`src/rtl/id_ex_pipe_reg_if.sv`:
```
// rtl/id_ex_pipe_reg_if.sv - ID/EX pipeline register bundle: ID-side inputs, E-side outputs, stall/hold/flush
// Optional port bubble_cnt present only with ID_EX_PERF_CNT_EN.
interface id_ex_pipe_reg_if #(parameter int DW = 32);
  logic          RegWriteD, MemtoRegD, MemWriteD, RegDstRtD, ALUSrcD;
  logic [3:0]    ALUCtrlD;
  logic [4:0]    rsD, rtD, rwD;
  logic [DW-1:0] rd1D, rd2D, immD, pcD;
  logic          validD, UsesRtD, hold, flushE;

  logic          RegWriteE, MemtoRegE, MemWriteE, RegDstRtE, ALUSrcE, validE;
  logic [3:0]    ALUCtrlE;
  logic [4:0]    rsE, rtE, rwE;
  logic [DW-1:0] rd1E, rd2E, immE, pcE;
  logic          stallFD;
`ifdef ID_EX_PERF_CNT_EN
  logic [31:0]   bubble_cnt;
`endif

  modport master (
    output RegWriteD, MemtoRegD, MemWriteD, RegDstRtD, ALUSrcD, ALUCtrlD,
    output rsD, rtD, rwD, rd1D, rd2D, immD, pcD, validD, UsesRtD, hold, flushE,
    input  RegWriteE, MemtoRegE, MemWriteE, RegDstRtE, ALUSrcE, validE, ALUCtrlE,
    input  rsE, rtE, rwE, rd1E, rd2E, immE, pcE, stallFD
`ifdef ID_EX_PERF_CNT_EN
    , input bubble_cnt
`endif
  );

  modport slave (
    input  RegWriteD, MemtoRegD, MemWriteD, RegDstRtD, ALUSrcD, ALUCtrlD,
    input  rsD, rtD, rwD, rd1D, rd2D, immD, pcD, validD, UsesRtD, hold, flushE,
    output RegWriteE, MemtoRegE, MemWriteE, RegDstRtE, ALUSrcE, validE, ALUCtrlE,
    output rsE, rtE, rwE, rd1E, rd2E, immE, pcE, stallFD
`ifdef ID_EX_PERF_CNT_EN
    , output bubble_cnt
`endif
  );
endinterface

```
`src/rtl/id_ex_pipe_reg.sv`:
```
// rtl/id_ex_pipe_reg.sv - ID/EX pipeline register with load-use bubble insertion
// Optional saturating bubble counter enabled by ID_EX_PERF_CNT_EN.
module id_ex_pipe_reg #(
  parameter int DW = 32
) (
  input logic              clk,
  input logic              rst_n,
  id_ex_pipe_reg_if.slave  bus
);

  typedef struct packed {
    logic          reg_write;
    logic          mem_to_reg;
    logic          mem_write;
    logic          reg_dst_rt;
    logic          alu_src;
    logic          valid;
    logic [3:0]    alu_ctrl;
    logic [4:0]    rs;
    logic [4:0]    rt;
    logic [4:0]    rw;
    logic [DW-1:0] rd1;
    logic [DW-1:0] rd2;
    logic [DW-1:0] imm;
    logic [DW-1:0] pc;
  } e_slot_t;

  e_slot_t e_q, e_d, d_slot;
  logic    luse;

  always_comb begin
    d_slot = '{reg_write:  bus.RegWriteD,
               mem_to_reg: bus.MemtoRegD,
               mem_write:  bus.MemWriteD,
               reg_dst_rt: bus.RegDstRtD,
               alu_src:    bus.ALUSrcD,
               valid:      bus.validD,
               alu_ctrl:   bus.ALUCtrlD,
               rs:         bus.rsD,
               rt:         bus.rtD,
               rw:         bus.rwD,
               rd1:        bus.rd1D,
               rd2:        bus.rd2D,
               imm:        bus.immD,
               pc:         bus.pcD};
  end

  // A load in E whose result an ID source needs; $0 is never a hazard.
  always_comb begin
    luse = e_q.valid & e_q.mem_to_reg & e_q.reg_write & (e_q.rw != 5'd0) & bus.validD &
           ((e_q.rw == bus.rsD) | (bus.UsesRtD & (e_q.rw == bus.rtD)));
  end

  assign bus.stallFD = luse & ~bus.hold;

  // An all-zero slot is the bubble: no controls, no register matches, no data.
  always_comb begin
    e_d = e_q;
    if (!bus.hold) begin
      if (bus.flushE || luse) begin
        e_d = '0;
      end else begin
        e_d = d_slot;
      end
    end
  end

  always_ff @(posedge clk or negedge rst_n) begin
    if (!rst_n) begin
      e_q <= '0;
    end else begin
      e_q <= e_d;
    end
  end

  assign bus.RegWriteE = e_q.reg_write;
  assign bus.MemtoRegE = e_q.mem_to_reg;
  assign bus.MemWriteE = e_q.mem_write;
  assign bus.RegDstRtE = e_q.reg_dst_rt;
  assign bus.ALUSrcE   = e_q.alu_src;
  assign bus.validE    = e_q.valid;
  assign bus.ALUCtrlE  = e_q.alu_ctrl;
  assign bus.rsE       = e_q.rs;
  assign bus.rtE       = e_q.rt;
  assign bus.rwE       = e_q.rw;
  assign bus.rd1E      = e_q.rd1;
  assign bus.rd2E      = e_q.rd2;
  assign bus.immE      = e_q.imm;
  assign bus.pcE       = e_q.pc;

`ifdef ID_EX_PERF_CNT_EN
  logic [31:0] bubble_cnt_q, bubble_cnt_d;

  // Only hazard bubbles count; flush bubbles are a branch cost, not a load cost.
  always_comb begin
    bubble_cnt_d = bubble_cnt_q;
    if (!bus.hold && !bus.flushE && luse && (bubble_cnt_q != 32'hFFFF_FFFF)) begin
      bubble_cnt_d = bubble_cnt_q + 32'd1;
    end
  end

  always_ff @(posedge clk or negedge rst_n) begin
    if (!rst_n) begin
      bubble_cnt_q <= 32'd0;
    end else begin
      bubble_cnt_q <= bubble_cnt_d;
    end
  end

  assign bus.bubble_cnt = bubble_cnt_q;
`endif

endmodule

```
`src/flat_wrapper.sv`:
```
// flat-port wrapper written by rule: the top's interface ports become plain ports
module id_ex_pipe_reg_flat 
#(
  parameter int DW = 32
)
  (clk, rst_n, bus_RegWriteD, bus_MemtoRegD, bus_MemWriteD, bus_RegDstRtD, bus_ALUSrcD, bus_ALUCtrlD, bus_rsD, bus_rtD, bus_rwD, bus_rd1D, bus_rd2D, bus_immD, bus_pcD, bus_validD, bus_UsesRtD, bus_hold, bus_flushE, bus_RegWriteE, bus_MemtoRegE, bus_MemWriteE, bus_RegDstRtE, bus_ALUSrcE, bus_validE, bus_ALUCtrlE, bus_rsE, bus_rtE, bus_rwE, bus_rd1E, bus_rd2E, bus_immE, bus_pcE, bus_stallFD);
  id_ex_pipe_reg_if #(.DW(DW)) bus_i ();
  input logic clk;
  input logic rst_n;
  input wire logic [$bits(bus_i.RegWriteD)-1:0] bus_RegWriteD;
  input wire logic [$bits(bus_i.MemtoRegD)-1:0] bus_MemtoRegD;
  input wire logic [$bits(bus_i.MemWriteD)-1:0] bus_MemWriteD;
  input wire logic [$bits(bus_i.RegDstRtD)-1:0] bus_RegDstRtD;
  input wire logic [$bits(bus_i.ALUSrcD)-1:0] bus_ALUSrcD;
  input wire logic [$bits(bus_i.ALUCtrlD)-1:0] bus_ALUCtrlD;
  input wire logic [$bits(bus_i.rsD)-1:0] bus_rsD;
  input wire logic [$bits(bus_i.rtD)-1:0] bus_rtD;
  input wire logic [$bits(bus_i.rwD)-1:0] bus_rwD;
  input wire logic [$bits(bus_i.rd1D)-1:0] bus_rd1D;
  input wire logic [$bits(bus_i.rd2D)-1:0] bus_rd2D;
  input wire logic [$bits(bus_i.immD)-1:0] bus_immD;
  input wire logic [$bits(bus_i.pcD)-1:0] bus_pcD;
  input wire logic [$bits(bus_i.validD)-1:0] bus_validD;
  input wire logic [$bits(bus_i.UsesRtD)-1:0] bus_UsesRtD;
  input wire logic [$bits(bus_i.hold)-1:0] bus_hold;
  input wire logic [$bits(bus_i.flushE)-1:0] bus_flushE;
  output wire logic [$bits(bus_i.RegWriteE)-1:0] bus_RegWriteE;
  output wire logic [$bits(bus_i.MemtoRegE)-1:0] bus_MemtoRegE;
  output wire logic [$bits(bus_i.MemWriteE)-1:0] bus_MemWriteE;
  output wire logic [$bits(bus_i.RegDstRtE)-1:0] bus_RegDstRtE;
  output wire logic [$bits(bus_i.ALUSrcE)-1:0] bus_ALUSrcE;
  output wire logic [$bits(bus_i.validE)-1:0] bus_validE;
  output wire logic [$bits(bus_i.ALUCtrlE)-1:0] bus_ALUCtrlE;
  output wire logic [$bits(bus_i.rsE)-1:0] bus_rsE;
  output wire logic [$bits(bus_i.rtE)-1:0] bus_rtE;
  output wire logic [$bits(bus_i.rwE)-1:0] bus_rwE;
  output wire logic [$bits(bus_i.rd1E)-1:0] bus_rd1E;
  output wire logic [$bits(bus_i.rd2E)-1:0] bus_rd2E;
  output wire logic [$bits(bus_i.immE)-1:0] bus_immE;
  output wire logic [$bits(bus_i.pcE)-1:0] bus_pcE;
  output wire logic [$bits(bus_i.stallFD)-1:0] bus_stallFD;
  assign bus_i.RegWriteD = bus_RegWriteD;
  assign bus_i.MemtoRegD = bus_MemtoRegD;
  assign bus_i.MemWriteD = bus_MemWriteD;
  assign bus_i.RegDstRtD = bus_RegDstRtD;
  assign bus_i.ALUSrcD = bus_ALUSrcD;
  assign bus_i.ALUCtrlD = bus_ALUCtrlD;
  assign bus_i.rsD = bus_rsD;
  assign bus_i.rtD = bus_rtD;
  assign bus_i.rwD = bus_rwD;
  assign bus_i.rd1D = bus_rd1D;
  assign bus_i.rd2D = bus_rd2D;
  assign bus_i.immD = bus_immD;
  assign bus_i.pcD = bus_pcD;
  assign bus_i.validD = bus_validD;
  assign bus_i.UsesRtD = bus_UsesRtD;
  assign bus_i.hold = bus_hold;
  assign bus_i.flushE = bus_flushE;
  assign bus_RegWriteE = bus_i.RegWriteE;
  assign bus_MemtoRegE = bus_i.MemtoRegE;
  assign bus_MemWriteE = bus_i.MemWriteE;
  assign bus_RegDstRtE = bus_i.RegDstRtE;
  assign bus_ALUSrcE = bus_i.ALUSrcE;
  assign bus_validE = bus_i.validE;
  assign bus_ALUCtrlE = bus_i.ALUCtrlE;
  assign bus_rsE = bus_i.rsE;
  assign bus_rtE = bus_i.rtE;
  assign bus_rwE = bus_i.rwE;
  assign bus_rd1E = bus_i.rd1E;
  assign bus_rd2E = bus_i.rd2E;
  assign bus_immE = bus_i.immE;
  assign bus_pcE = bus_i.pcE;
  assign bus_stallFD = bus_i.stallFD;
  id_ex_pipe_reg #(.DW(DW)) u_core (.clk(clk), .rst_n(rst_n), .bus(bus_i));
endmodule
```
`config.mk`:
```
export PLATFORM = ihp-sg13g2
export DESIGN_NAME = id_ex_pipe_reg_flat
export DESIGN_NICKNAME = d
export VERILOG_FILES = /design/src/rtl/id_ex_pipe_reg_if.sv /design/src/rtl/id_ex_pipe_reg.sv /design/src/flat_wrapper.sv
export SDC_FILE = /design/constraint.sdc
export NUM_CORES = 1
export LEC_CHECK = 0
export ABC_AREA = 1
export BUFFER_PORTS_ARGS = -buffer_cell sg13g2_buf_2
export CAP_MARGIN = 20
export CELL_PAD_IN_SITES_DETAIL_PLACEMENT = 2
export CELL_PAD_IN_SITES_GLOBAL_PLACEMENT = 2
export CORE_MARGIN = 22
export CORE_UTILIZATION = 28
export CTS_BUF_LIST = sg13g2_buf_8
export DETAILED_ROUTE_END_ITERATION = 7
export PLACE_DENSITY = 0.89
export SKIP_LAST_GASP = 1
export SLEW_MARGIN = 20
export SYNTH_ARGS = -nofsm -noshare
export SYNTH_HDL_FRONTEND = slang
export SYNTH_SLANG_ARGS = --single-unit
export TNS_END_PERCENT = 10
```
`constraint.sdc`:
```
create_clock -name clk -period 1 [get_ports clk]
set_input_delay 0.05 -clock clk [delete_from_list [all_inputs] [get_ports clk]]
set_output_delay 0.05 -clock clk [all_outputs]
set_load 0.05 [all_outputs]
```
==> reports/metrics.yaml, run 1 <==
synth:
  synth-main-ff-cell: "dfrbpq_1"
  yosysSeqAreaShare: 0.557
  synth_top_area_share: 0.557
  synth.distinct_cells: 18
  synth_cells: 867
  syn_area_sq_um: 13500
  synth_area_leaders: "dfrbpq_1 (56%), nand2_1 (17%), nand3_1 (10%)"
  yosys.area.top_type: "dfrbpq_1"
  synth.avg_cell_area_sq_um: 15.5
  syn_nets: 1025
  synth_most_common_cell: "nand2_1"
  ys_warn_count: 1
  synth-seq-cells: 153
  synthTopCellsByCount: "nand2_1 (314), nand3_1 (154), dfrbpq_1 (153)"
sta:
  worst_pin_slew_ns: 0.280
  fmax_mhz: 739
  slew_headroom: 0.888
  fin_setup_tns_ns: -42.46
  setup_slack_ns: -0.353
  setup_violations: 154
  clock_skew_ns: 0.0123
  drv_fanout: 1
  slew_violations: 0
  timing.hold.ws_ns: 0.0167
  finalCritPeriodShare: 1.35
  hold_viol: 0
  fin_crit_ns: 1.35
  rsz0062_at_grt: "true"
drt:
  vias: 8673
  initialDrtViolationCount: 518
  drtPass1Iterations: 4
  routedWlPerCell_um: 38.4
  viasPerCell: 5.77
  routed_wirelength_um: 57600
  remaining_drc_errors: 0
  ant_nets: 0
placed_design:
  gp_congestion: 0.574
  io_buffers: 311
  dp_cells: 1296
  dpl.hpwl_um: 36700
  pre_cts_ws_ns: -0.164
  postPlaceCellArea_sq_um: 17600
global_routing:
  grt_pass1_vias: 9364
  antenna_found_initial: 0
  grt_pass1_wl_um: 81100
  grt_max_degree: 17
  grt_usage: 0.106
  gr-total-overflow: 0
setup_path:
  cp_num_buf_inv: 4
  required_ns: 0.95
  r2r_setup_slack_ns: -0.34
  crit_top_cell: "nand2_2"
  worstPathMaxFanout: 4
  cp.arrival_ns: 1.30
  path_cells: "inv_4, nand2_2, nand2_2, nor2_2, nand3_1, nand2_2, nand2_2, buf_8, buf_16, nor2_2, buf_8"
  critPathTopFamily: "simple AND/OR/NAND/NOR gates"
  slowest_delay_ns: 0.21
  critPathLaunchType: "register"
  cp_slowest_cell: "dfrbpq_2"
  worstSetupEndpointType: "output port"
  critPathKind: "register to output port"
die:
  pin_count: 312
  initial_utilization: 0.286
  die_h_um: 263
  nWellTaps: 0
  coreArea_sq_um: 47200
  die_w_um: 263
  rows: 57
  die_area_sq_um: 69300
power_and_ir_drop:
  p_comb_frac: 0.161
  power.leakage_nw: 1750
  ir_drop_mv: 41.2
  p_int_mw: 13.6
  power.share.switching: 0.232
  clockPowerShare: 0.328
  p_sw_mw: 4.10
  p_seq_frac: 0.511
  cellPowerDensity_nw_per_um2: 813
final_layout:
  fin_cells: 1502
  n_antenna_cell: 0
  multiInputGateArea_sq_um: 5330
  syn2layout_area_growth_pct: 61.5
  regArea_sq_um: 7500
  drive_above_1_share: 0.311
  fill_cells: 3041
  fin_nets: 1654
  final_cell_area_sq_um: 21700
cts:
  clkLatencyLatePin_ns: 0.31
  clock_path_buffers: 3
  cts_buffers: 49
  cts_root_buf: "buf_8"
  cts_tree: "built"
  cts_sinks: 153
  cts_max_level: 5
  clk_pin_slew_ns: 0.03
worst_hold_path:
  hold_path_class: "input port to register"
run_status:
  violations: "fanout limit, setup timing"
  outcome: "finished with violations"
run:
  maxCapViolations: 0
-- worst min-delay path, delay by kind of cell --
family	cells	cell delay [ns]
buffers and inverters	1	0.06
AND/OR/NAND/NOR	3	0.17
-- state kept, by name (all words and copies together) (netlist names) --
name                  count
u_core.bus.ALUCtrlE       4
u_core.bus.ALUSrcE        1
u_core.bus.MemWriteE      1
u_core.bus.MemtoRegE      1
u_core.bus.RegDstRtE      1
u_core.bus.RegWriteE      1
u_core.bus.immE          32
u_core.bus.pcE           32
u_core.bus.rd1E          32
u_core.bus.rd2E          32
u_core.bus.rsE            5
u_core.bus.rtE            5
u_core.bus.rwE            5
u_core.bus.validE         1
-- metal layers --
layer	track usage	vias up	routed length, um
Metal5	0	-	13
Metal4	0.00332	4	1880
Metal3	0.143	156	21800
Metal2	0.295	4362	33900
Metal1	-	4151	-
-- layout by cell type, fill, tap and decap left out --
| cell type | n |
|---|---|
| inv_1 | 11 |
| buf_8 | 70 |
| nor2_1 | 5 |
| nand4_1 | 1 |
| xnor2_1 | 3 |
| buf_16 | 18 |
| a21oi_1 | 1 |
| buf_1 | 113 |
| inv_4 | 1 |
| buf_4 | 18 |
| dlygate4sd3_1 | 135 |
| buf_2 | 341 |
| dfrbpq_1 | 148 |
| nand3_1 | 154 |
| nor2_2 | 6 |
| nor3_2 | 1 |
| nand2_1 | 308 |
| o21ai_1 | 1 |
| xor2_1 | 4 |
| nor2b_1 | 151 |
| nand2_2 | 7 |
| dfrbpq_2 | 5 |
-- area by class of cell --
class	count	area share
clock buffers	49	0.0531
clock inverters	8	0.00200
inverters	4	0.00125
multi-input cells	642	0.245
flip-flops and latches	153	0.345
repair buffers	646	0.354
-- what timing repair did --
action	in CTS	in global routing
hold buffers	135	0
setup buffers	10	6
pin swaps	13	5
setup endpoints to repair	149	156
gates resized for setup	35	31
hold endpoints to repair	135	0
-- per-stage QoR --
| step | total power [mW] | util |
|---|---|---|
| final | 17.7 | 0.461 |
| after global placement | 11.4 | 0.373 |
| after detailed placement | 11.5 | 0.373 |
| after CTS | 17.6 | 0.453 |
| after global routing | 18.2 | 0.461 |
| after floorplan | 10.4 | - |
-- kinds of logic (layout without fill, tap and decap cells) --
kind of cell,after synthesis,count (layout),share of synthesized area
xor gates and xnor gates,7,7,0.00754
buffers and inverters,72,707,0.0515
DFF,153,153,0.557
and+or+nand+nor,633,633,0.383
AOI/OAI and AO/OA,2,2,0.00135
-- power by group through the flow --
stage	clock, mW	sequential [mW]	combinational (mW)
floorplan	0	9.80	0.568
global placement	0	9.06	2.34
detailed placement	0	9.07	2.41
CTS	5.79	9.01	2.76
global route	6.16	9.06	3.02
finish	5.80	9.03	2.85
-- worst paths after layout --
kind                                   start                endpoint  depth (start not counted)
hold reg to reg            u_core.bus.rsE[1]       u_core.bus.rsE[1]                          2
max in group asynchronous              rst_n      u_core.bus.rd1E[2]                          4
min in group asynchronous              rst_n       u_core.bus.validE                          2
hold / removal               bus_ALUCtrlD[3]  u_core.bus.ALUCtrlE[3]                          4
setup reg to reg           u_core.bus.rwE[4]      u_core.bus.pcE[30]                         14
setup / recovery           u_core.bus.rwE[4]             bus_stallFD                         11
(Power assumes the default switching activity.)
==> run 2, diff against run 1 <==
--- a/config.mk
+++ b/config.mk
@@ -5,16 +5,15 @@
 export SDC_FILE = /design/constraint.sdc
 export NUM_CORES = 1
 export LEC_CHECK = 0
-export ABC_AREA = 1
 export BUFFER_PORTS_ARGS = -buffer_cell sg13g2_buf_2
 export CAP_MARGIN = 20
 export CELL_PAD_IN_SITES_DETAIL_PLACEMENT = 2
 export CELL_PAD_IN_SITES_GLOBAL_PLACEMENT = 2
 export CORE_MARGIN = 22
-export CORE_UTILIZATION = 28
+export CORE_UTILIZATION = 31
 export CTS_BUF_LIST = sg13g2_buf_8
 export DETAILED_ROUTE_END_ITERATION = 7
-export PLACE_DENSITY = 0.89
+export PLACE_DENSITY = 0.9
 export SKIP_LAST_GASP = 1
 export SLEW_MARGIN = 20
 export SYNTH_ARGS = -nofsm -noshare
==> run 2 against run 1 <==
Effect of this change:
- the flow still finishes with violations (fanout limit, setup timing)
- worst hold slack gained 0.010 ns
- utilization up 1.6 points
- critical path type is now register to register
- register-to-register slack worse by 0.26 ns
==> reports/metrics.yaml, run 2 <==
power_and_ir_drop:
  p_sw_mw: 6.53  # +59%
  clockPowerShare: 0.276  # -0.052
  p_seq_frac: 0.441  # -0.070
  power.leakage_nw: 2150  # +22%
  power.share.switching: 0.301  # +0.0693
  p_comb_frac: 0.283  # +0.122
  p_int_mw: 15.1  # +12%
  cellPowerDensity_nw_per_um2: 769  # -5.4%
  ir_drop_mv: 13.1  # -68%
setup_path:
  required_ns: 1.20  # +0.25 ns
  critPathLaunchType: "register"
  critPathKind: "register to register"
  crit_path_start: "u_core.bus.rwE[0]"
  cp.arrival_ns: 1.80  # +0.50 ns
  timing.rr.start: "u_core.bus.rwE[0]"
  worstSetupEndpointType: "register"
  worstPathMaxFanout: 8  # +4
placed_design:
  io_buffers: 311  # unchanged
  gp_congestion: 0.598  # +4.2%
  dpl.hpwl_um: 59600  # +63%
  pre_cts_ws_ns: -0.411  # -0.247 ns
sta:
  finalCritPeriodShare: 1.60  # +0.248
  slew_violations: 0  # unchanged
  fmax_mhz: 625  # -15%
  setup_slack_ns: -0.601  # -0.248 ns
  clock_skew_ns: 0.0119  # -0.000470 ns
  worst_pin_slew_ns: 0.342  # +0.0615 ns
  drv_fanout: 1  # unchanged
  slew_headroom: 0.864  # -0.0245
  hold_viol: 0  # unchanged
  setup_violations: 154  # unchanged
  rsz0062_at_grt: "true"
  fin_crit_ns: 1.60  # +0.248 ns
synth:
  yosysSeqAreaShare: 0.404  # -0.152
  synth.avg_cell_area_sq_um: 15.0  # -3.5%
  yosys.area.top_type: "dfrbpq_1"
  syn_area_sq_um: 18500  # +38%
  synth.distinct_cells: 22  # +4
  synthTopCellsByCount: "dfrbpq_1 (153), a22oi_1 (146), a221oi_1 (145), nand2b_1 (145)"
  synth_area_leaders: "dfrbpq_1 (40%), a221oi_1 (11%), nand3b_1 (9.3%)"
  synth_most_common_cell: "dfrbpq_1"
  ys_warn_count: 1  # unchanged
  synth_top_area_share: 0.404  # -0.152
  synth-main-ff-cell: "dfrbpq_1"
  synth_cells: 1237  # +43%
  syn_nets: 1395  # +36%
  synth-seq-cells: 153  # unchanged
cts:
  clk_pin_slew_ns: 0.03  # about the same
  cts_sinks: 153  # unchanged
  clock_path_buffers: 3  # unchanged
  clkLatencyLatePin_ns: 0.32  # about the same
  cts_buffers: 49  # unchanged
  cts_root_buf: "buf_8"
  cts_max_level: 5  # unchanged
  cts_tree: "built"
die:
  initial_utilization: 0.314  # +0.0280
  pin_count: 312  # unchanged
  die_h_um: 289  # +9.6%
  rows: 64  # +12%
  die_w_um: 289  # +9.6%
  coreArea_sq_um: 59100  # +25%
  die_area_sq_um: 83200  # +20%
  nWellTaps: 0  # unchanged
final_layout:
  layout_common_cells: "buf_2 (408), buf_1 (209), inv_1 (151), dfrbpq_1 (148), a22oi_1 (146)"
  drive_above_1_share: 0.298  # -0.0126
  fin_nets: 2143  # +30%
  n_antenna_cell: 0  # unchanged
  layout_commonest_cell: "buf_2"
  fill_cells: 3802  # +25%
  syn2layout_area_growth_pct: 52.1
  utilization: 0.477  # +0.0159
global_routing:
  grt_pass1_wl_um: 130000  # +60%
  grt_pass1_vias: 14399  # +54%
  gr-total-overflow: 0  # unchanged
  grt_usage: 0.140  # +0.0335
  antenna_found_initial: 0  # unchanged
  grt_max_degree: 17  # unchanged
drt:
  remaining_drc_errors: 0  # unchanged
  viasPerCell: 7.33  # +27%
  drtPass1Iterations: 5  # +1
  ant_nets: 0  # unchanged
  routed_wirelength_um: 92900  # +61%
  initialDrtViolationCount: 1458  # +180%
  routedWlPerCell_um: 46.7  # +22%
  vias: 14601  # +68%
run_status:
  outcome: "finished with violations"
  violations: "fanout limit, setup timing"
worst_hold_path:
  worstHoldStart: "bus_rd2D[11]"
  hold_path_class: "input port to register"
run:
  maxCapViolations: 0  # unchanged
-- run 2: changes by cell type in the layout (fill, tap and decap cells not counted), moves of 136 or more --
cell / change
nand2_1: -299
nand2b_1: +141
nor2b_1: -151
inv_1: +140
nand3_1: -154
a221oi_1: +145
a22oi_1: +146
nand3b_1: +136
nor3_1: +142
-- run 2: path summary, 6_finish.rpt --
path                                             to  slack (ns)  cells after the start
worst max-delay path             u_core.bus.immE[4]       -0.60                     10
worst min-delay path            u_core.bus.rd2E[11]        0.03                      4
worst max register to register   u_core.bus.immE[4]       -0.60                     10
worst min register to register  u_core.bus.immE[31]        0.35                      2
max in group asynchronous         u_core.bus.pcE[3]        0.51                      3
min in group asynchronous        u_core.bus.pcE[31]        0.07                      2
-- run 2: power groups by stage --
| stage | Sequential, mW | Combinational, mW | Clock, mW |
|---|---|---|---|
| after floorplan | 10.6 | 1.61 | 0 |
| after global placement | 9.51 | 5.13 | 0 |
| after detailed placement | 9.54 | 5.41 | 0 |
| after CTS | 9.50 | 5.79 | 5.80 |
| after global routing | 9.60 | 6.42 | 6.25 |
| final | 9.55 | 6.14 | 5.99 |
-- run 2: cells by family after synthesis --
logic type             count (synthesis)  synth area share
AO/OA/AOI/OAI                        308             0.211
buffers and inverters                307             0.125
XOR/XNOR                              10           0.00783
AND/OR/NAND/NOR                      459             0.252
flip-flops                           153             0.404
-- run 2: final cells by class --
type / instances / area, sq um / share of cell area
clock inverters: 8 / 43.5 / 0.00154
clock buffers: 49 / 1160 / 0.0410
inverters: 143 / 778 / 0.0276
repair buffers: 861 / 9960 / 0.353
multi-input cells: 777 / 8750 / 0.310
flip-flops and latches: 153 / 7500 / 0.266
-- run 2: per-stage QoR --
stage | cells | TNS, ns | power (mW) | cell area, sq um | hold slack (ns)
2_1_floorplan | 1237 | -13.60 | 12.2 | 18600 | 0.147
3_3_place_gp | 1799 | -28.60 | 14.6 | 24700 | 0.287
3_5_place_dp | 1806 | -46.92 | 15.0 | 24800 | 0.298
4_1_cts | 1983 | -54.27 | 21.1 | 27900 | 0.000179
5_1_grt | 1991 | -79.65 | 22.3 | 28200 | 0.000267
6_report | 1991 | -67.85 | 21.7 | 28200 | 0.0271
-- run 2: what timing repair did --
item / in CTS / in global routing
hold buffers: 115 / 5
endpoints found under the setup margin: 154 / 154
gates cloned: 0 / 0
setup buffers: 5 / 4
resized for setup: 6 / 21
endpoints found under the hold margin: 115 / 5
pin swaps: 5 / 6
-- run 2: critical path: stages (launching register included) --
cell and delay, ns:
dfrbpq_2 0.22, buf_2 0.09, xor2_1 0.18, nor3_2 0.10
buf_8 0.09, buf_1 0.10, buf_16 0.10, buf_16 0.08
buf_8 0.07, a221oi_1 0.25, nand2b_2 0.18
-- run 2: metal layers --
metal / global-route usage / routed length, um
Metal5: 0.000327 / 163
Metal4: 0.0190 / 9140
Metal3: 0.182 / 34300
Metal2: 0.381 / 49400
==> run 3, diff against run 2 <==
--- a/config.mk
+++ b/config.mk
@@ -7,13 +7,11 @@
 export LEC_CHECK = 0
 export BUFFER_PORTS_ARGS = -buffer_cell sg13g2_buf_2
 export CAP_MARGIN = 20
-export CELL_PAD_IN_SITES_DETAIL_PLACEMENT = 2
-export CELL_PAD_IN_SITES_GLOBAL_PLACEMENT = 2
 export CORE_MARGIN = 22
-export CORE_UTILIZATION = 31
+export CORE_UTILIZATION = 40
 export CTS_BUF_LIST = sg13g2_buf_8
 export DETAILED_ROUTE_END_ITERATION = 7
-export PLACE_DENSITY = 0.9
+export PLACE_DENSITY = 0.77
 export SKIP_LAST_GASP = 1
 export SLEW_MARGIN = 20
 export SYNTH_ARGS = -nofsm -noshare
==> run 3 against run 2 <==
Effect of this change:
- the flow still finishes with violations (fanout limit, setup timing)
- die area is 19% lower
- via count is 12% lower
- routed wire length is 32% lower
- first-iteration DRC count is 17% lower
- sequential power is 0.7% lower
- non-clock buffer count is 4 lower
- critical path depth is 3 lower
- flip-flop and latch count stayed put
- worst setup slack better by 0.25 ns
- clock power is 4.8% lower
- global-route usage is 2.2 points lower
- largest cell class unchanged
- largest power group unchanged
==> reports/metrics.yaml, run 3 (synthesis results as in run 2) <==
cts:
  cts_buffers: 49  # unchanged
  cts_max_level: 5  # unchanged
  clk_pin_slew_ns: 0.03  # about the same
  cts_root_buf: "buf_8"
  clkLatencyLatePin_ns: 0.31  # about the same
  clock_path_buffers: 3  # unchanged
  cts_sinks: 153  # unchanged
  cts_tree: "built"
drt:
  viasPerCell: 6.48  # -12%
  routedWlPerCell_um: 31.7  # -32%
  vias: 12868  # -12%
  remaining_drc_errors: 0  # unchanged
  metal2_length_um: 30800  # -38%
  wl_metal3_um: 27800  # -19%
  ant_nets: 0  # unchanged
  initialDrtViolationCount: 1214  # -17%
  routed-wl-metal4_um: 4350  # -52%
  routed_wirelength_um: 63000  # -32%
  drtPass1Iterations: 4  # -1
final_layout:
  drive_above_1_share: 0.295  # -0.00343
  fin_nets: 2139  # -0.19%
  layout_commonest_cell: "buf_2"
  final_cell_area_sq_um: 28800  # +2.0%
  layout_common_cells: "buf_2 (379), buf_1 (202), inv_1 (151), dfrbpq_1 (148), a22oi_1 (146)"
  n_antenna_cell: 0  # unchanged
  syn2layout_area_growth_pct: 55.2
run_status:
  outcome: "finished with violations"
  violations: "fanout limit, setup timing"
global_routing:
  grt_pass1_vias: 12533  # -13%
  grt_max_degree: 17  # unchanged
  grt_pass1_wl_um: 92800  # -28%
  gr-total-overflow: 0  # unchanged
  grt_usage: 0.117  # -0.0223
  antenna_found_initial: 0  # unchanged
die:
  nWellTaps: 0  # unchanged
  coreArea_sq_um: 45500  # -23%
  die_area_sq_um: 67200  # -19%
  pin_count: 312  # unchanged
  initial_utilization: 0.407  # +0.0936
  die_h_um: 259  # -10%
  die_w_um: 259  # -10%
  rows: 56  # -13%
sta:
  setup_violations: 154  # unchanged
  fin_crit_ns: 1.35  # -0.249 ns
  slew_headroom: 0.907  # +0.0434
  slew_violations: 0  # unchanged
  hold_viol: 0  # unchanged
  worst_pin_slew_ns: 0.233  # -0.109 ns
  rsz0062_at_grt: "true"
  finalCritPeriodShare: 1.35  # -0.249
  setup_slack_ns: -0.352  # +0.249 ns
  fmax_mhz: 740  # +18%
  clock_skew_ns: 0.00968  # -0.00219 ns
  drv_fanout: 1  # unchanged
placed_design:
  io_buffers: 311  # unchanged
  dpl.hpwl_um: 45400  # -24%
  postPlaceCellArea_sq_um: 24700  # -0.57%
  gp_congestion: 0.623  # +4.1%
power_and_ir_drop:
  ir_drop_mv: 26.7  # +100%
  power.leakage_nw: 1350  # -37%
  cellPowerDensity_nw_per_um2: 729  # -5.1%
  total_power_mw: 21.0  # -3.2%
setup_path:
  worstPathMaxFanout: 4  # -4
  cp.arrival_ns: 1.30  # -0.50 ns
  worstSetupEndpointType: "output port"
  timing.rr.start: "u_core.bus.rwE[2]"
  critPathLaunchType: "register"
  crit_path_start: "u_core.bus.rwE[2]"
  required_ns: 0.95  # -0.25 ns
  critPathKind: "register to output port"
worst_hold_path:
  hold_path_class: "input port to register"
  worstHoldStart: "bus_immD[18]"
run:
  maxCapViolations: 0  # unchanged
-- run 3: cell types whose count changed in the layout (fill, tap and decap cells not counted) --
cell	previous run	this run
buf_4	32	37
buf_16	7	18
buf_1	209	202
buf_2	408	379
buf_8	134	143
nand2b_2	4	0
dlygate4sd3_1	120	127
nand2b_1	141	145
-- run 3: per-stage QoR --
| stage | TNS [ns] | worst slack, ns | std cells | hold WS [ns] | util |
|---|---|---|---|---|---|
| detailed placement | -28.69 | -0.239 | 1785 | 0.294 | 0.542 |
| finish | -34.80 | -0.352 | 1987 | 0.0217 | 0.632 |
| floorplan | -13.60 | -0.208 | 1237 | 0.147 | - |
| global route | -45.48 | -0.460 | 1987 | 0.00105 | 0.632 |
| global placement | -24.79 | -0.218 | 1779 | 0.288 | 0.541 |
| CTS | -36.98 | -0.357 | 1978 | 0.000266 | 0.619 |
-- run 3: critical path, stage by stage, from the launching register on --
cell      delay, ns
dfrbpq_2       0.20
or4_1          0.23
o21ai_1        0.14
buf_2          0.12
buf_8          0.07
buf_1          0.08
nor3_2         0.06
buf_8          0.10
-- run 3: where the power goes --
part | total, mW | switching [mW] | internal, mW
sequential | 9.48 | 0.345 | 9.13
clock | 5.70 | 2.08 | 3.61
combinational | 5.81 | 3.28 | 2.53
-- run 3: final timing paths --
path                                        to  slack, ns  cells after the start
setup / recovery                   bus_stallFD      -0.35                      7
hold / removal             u_core.bus.immE[18]       0.02                      4
setup reg to reg            u_core.bus.immE[1]      -0.35                      9
hold reg to reg              u_core.bus.pcE[8]       0.34                      2
max in group asynchronous   u_core.bus.rd2E[2]       0.55                      3
min in group asynchronous  u_core.bus.rd2E[29]       0.11                      2
-- run 3: what timing repair did --
item                                   4_1_cts  5_1_grt
gates cloned                                 0        0
gates resized for setup                     24       37
setup buffers                               17       10
setup endpoints to repair                  154      154
pin swaps                                    8       10
endpoints found under the hold margin      125        2
hold buffers                               125        2
-- run 3: layer usage --
| metal | up-vias | share of wire | global-route usage |
|---|---|---|---|
| Metal1 | 6133 | - | - |
| Metal4 | 10 | 0.069 | 0.00858 |
| Metal2 | 6034 | 0.49 | 0.286 |
| Metal3 | 691 | 0.44 | 0.186 |
| Metal5 | - | 0.00071 | 0 |
-- run 3: cell type report --
| type | count | area [sq um] |
|---|---|---|
| Fill cell | 2147 | 16800 |
| Timing Repair Buffer | 857 | 10500 |
| Multi-Input combinational cell | 777 | 8730 |
| Sequential cell | 153 | 7500 |
| Clock buffer | 49 | 1160 |
| Inverter | 143 | 778 |
| Clock inverter | 8 | 43.5 |
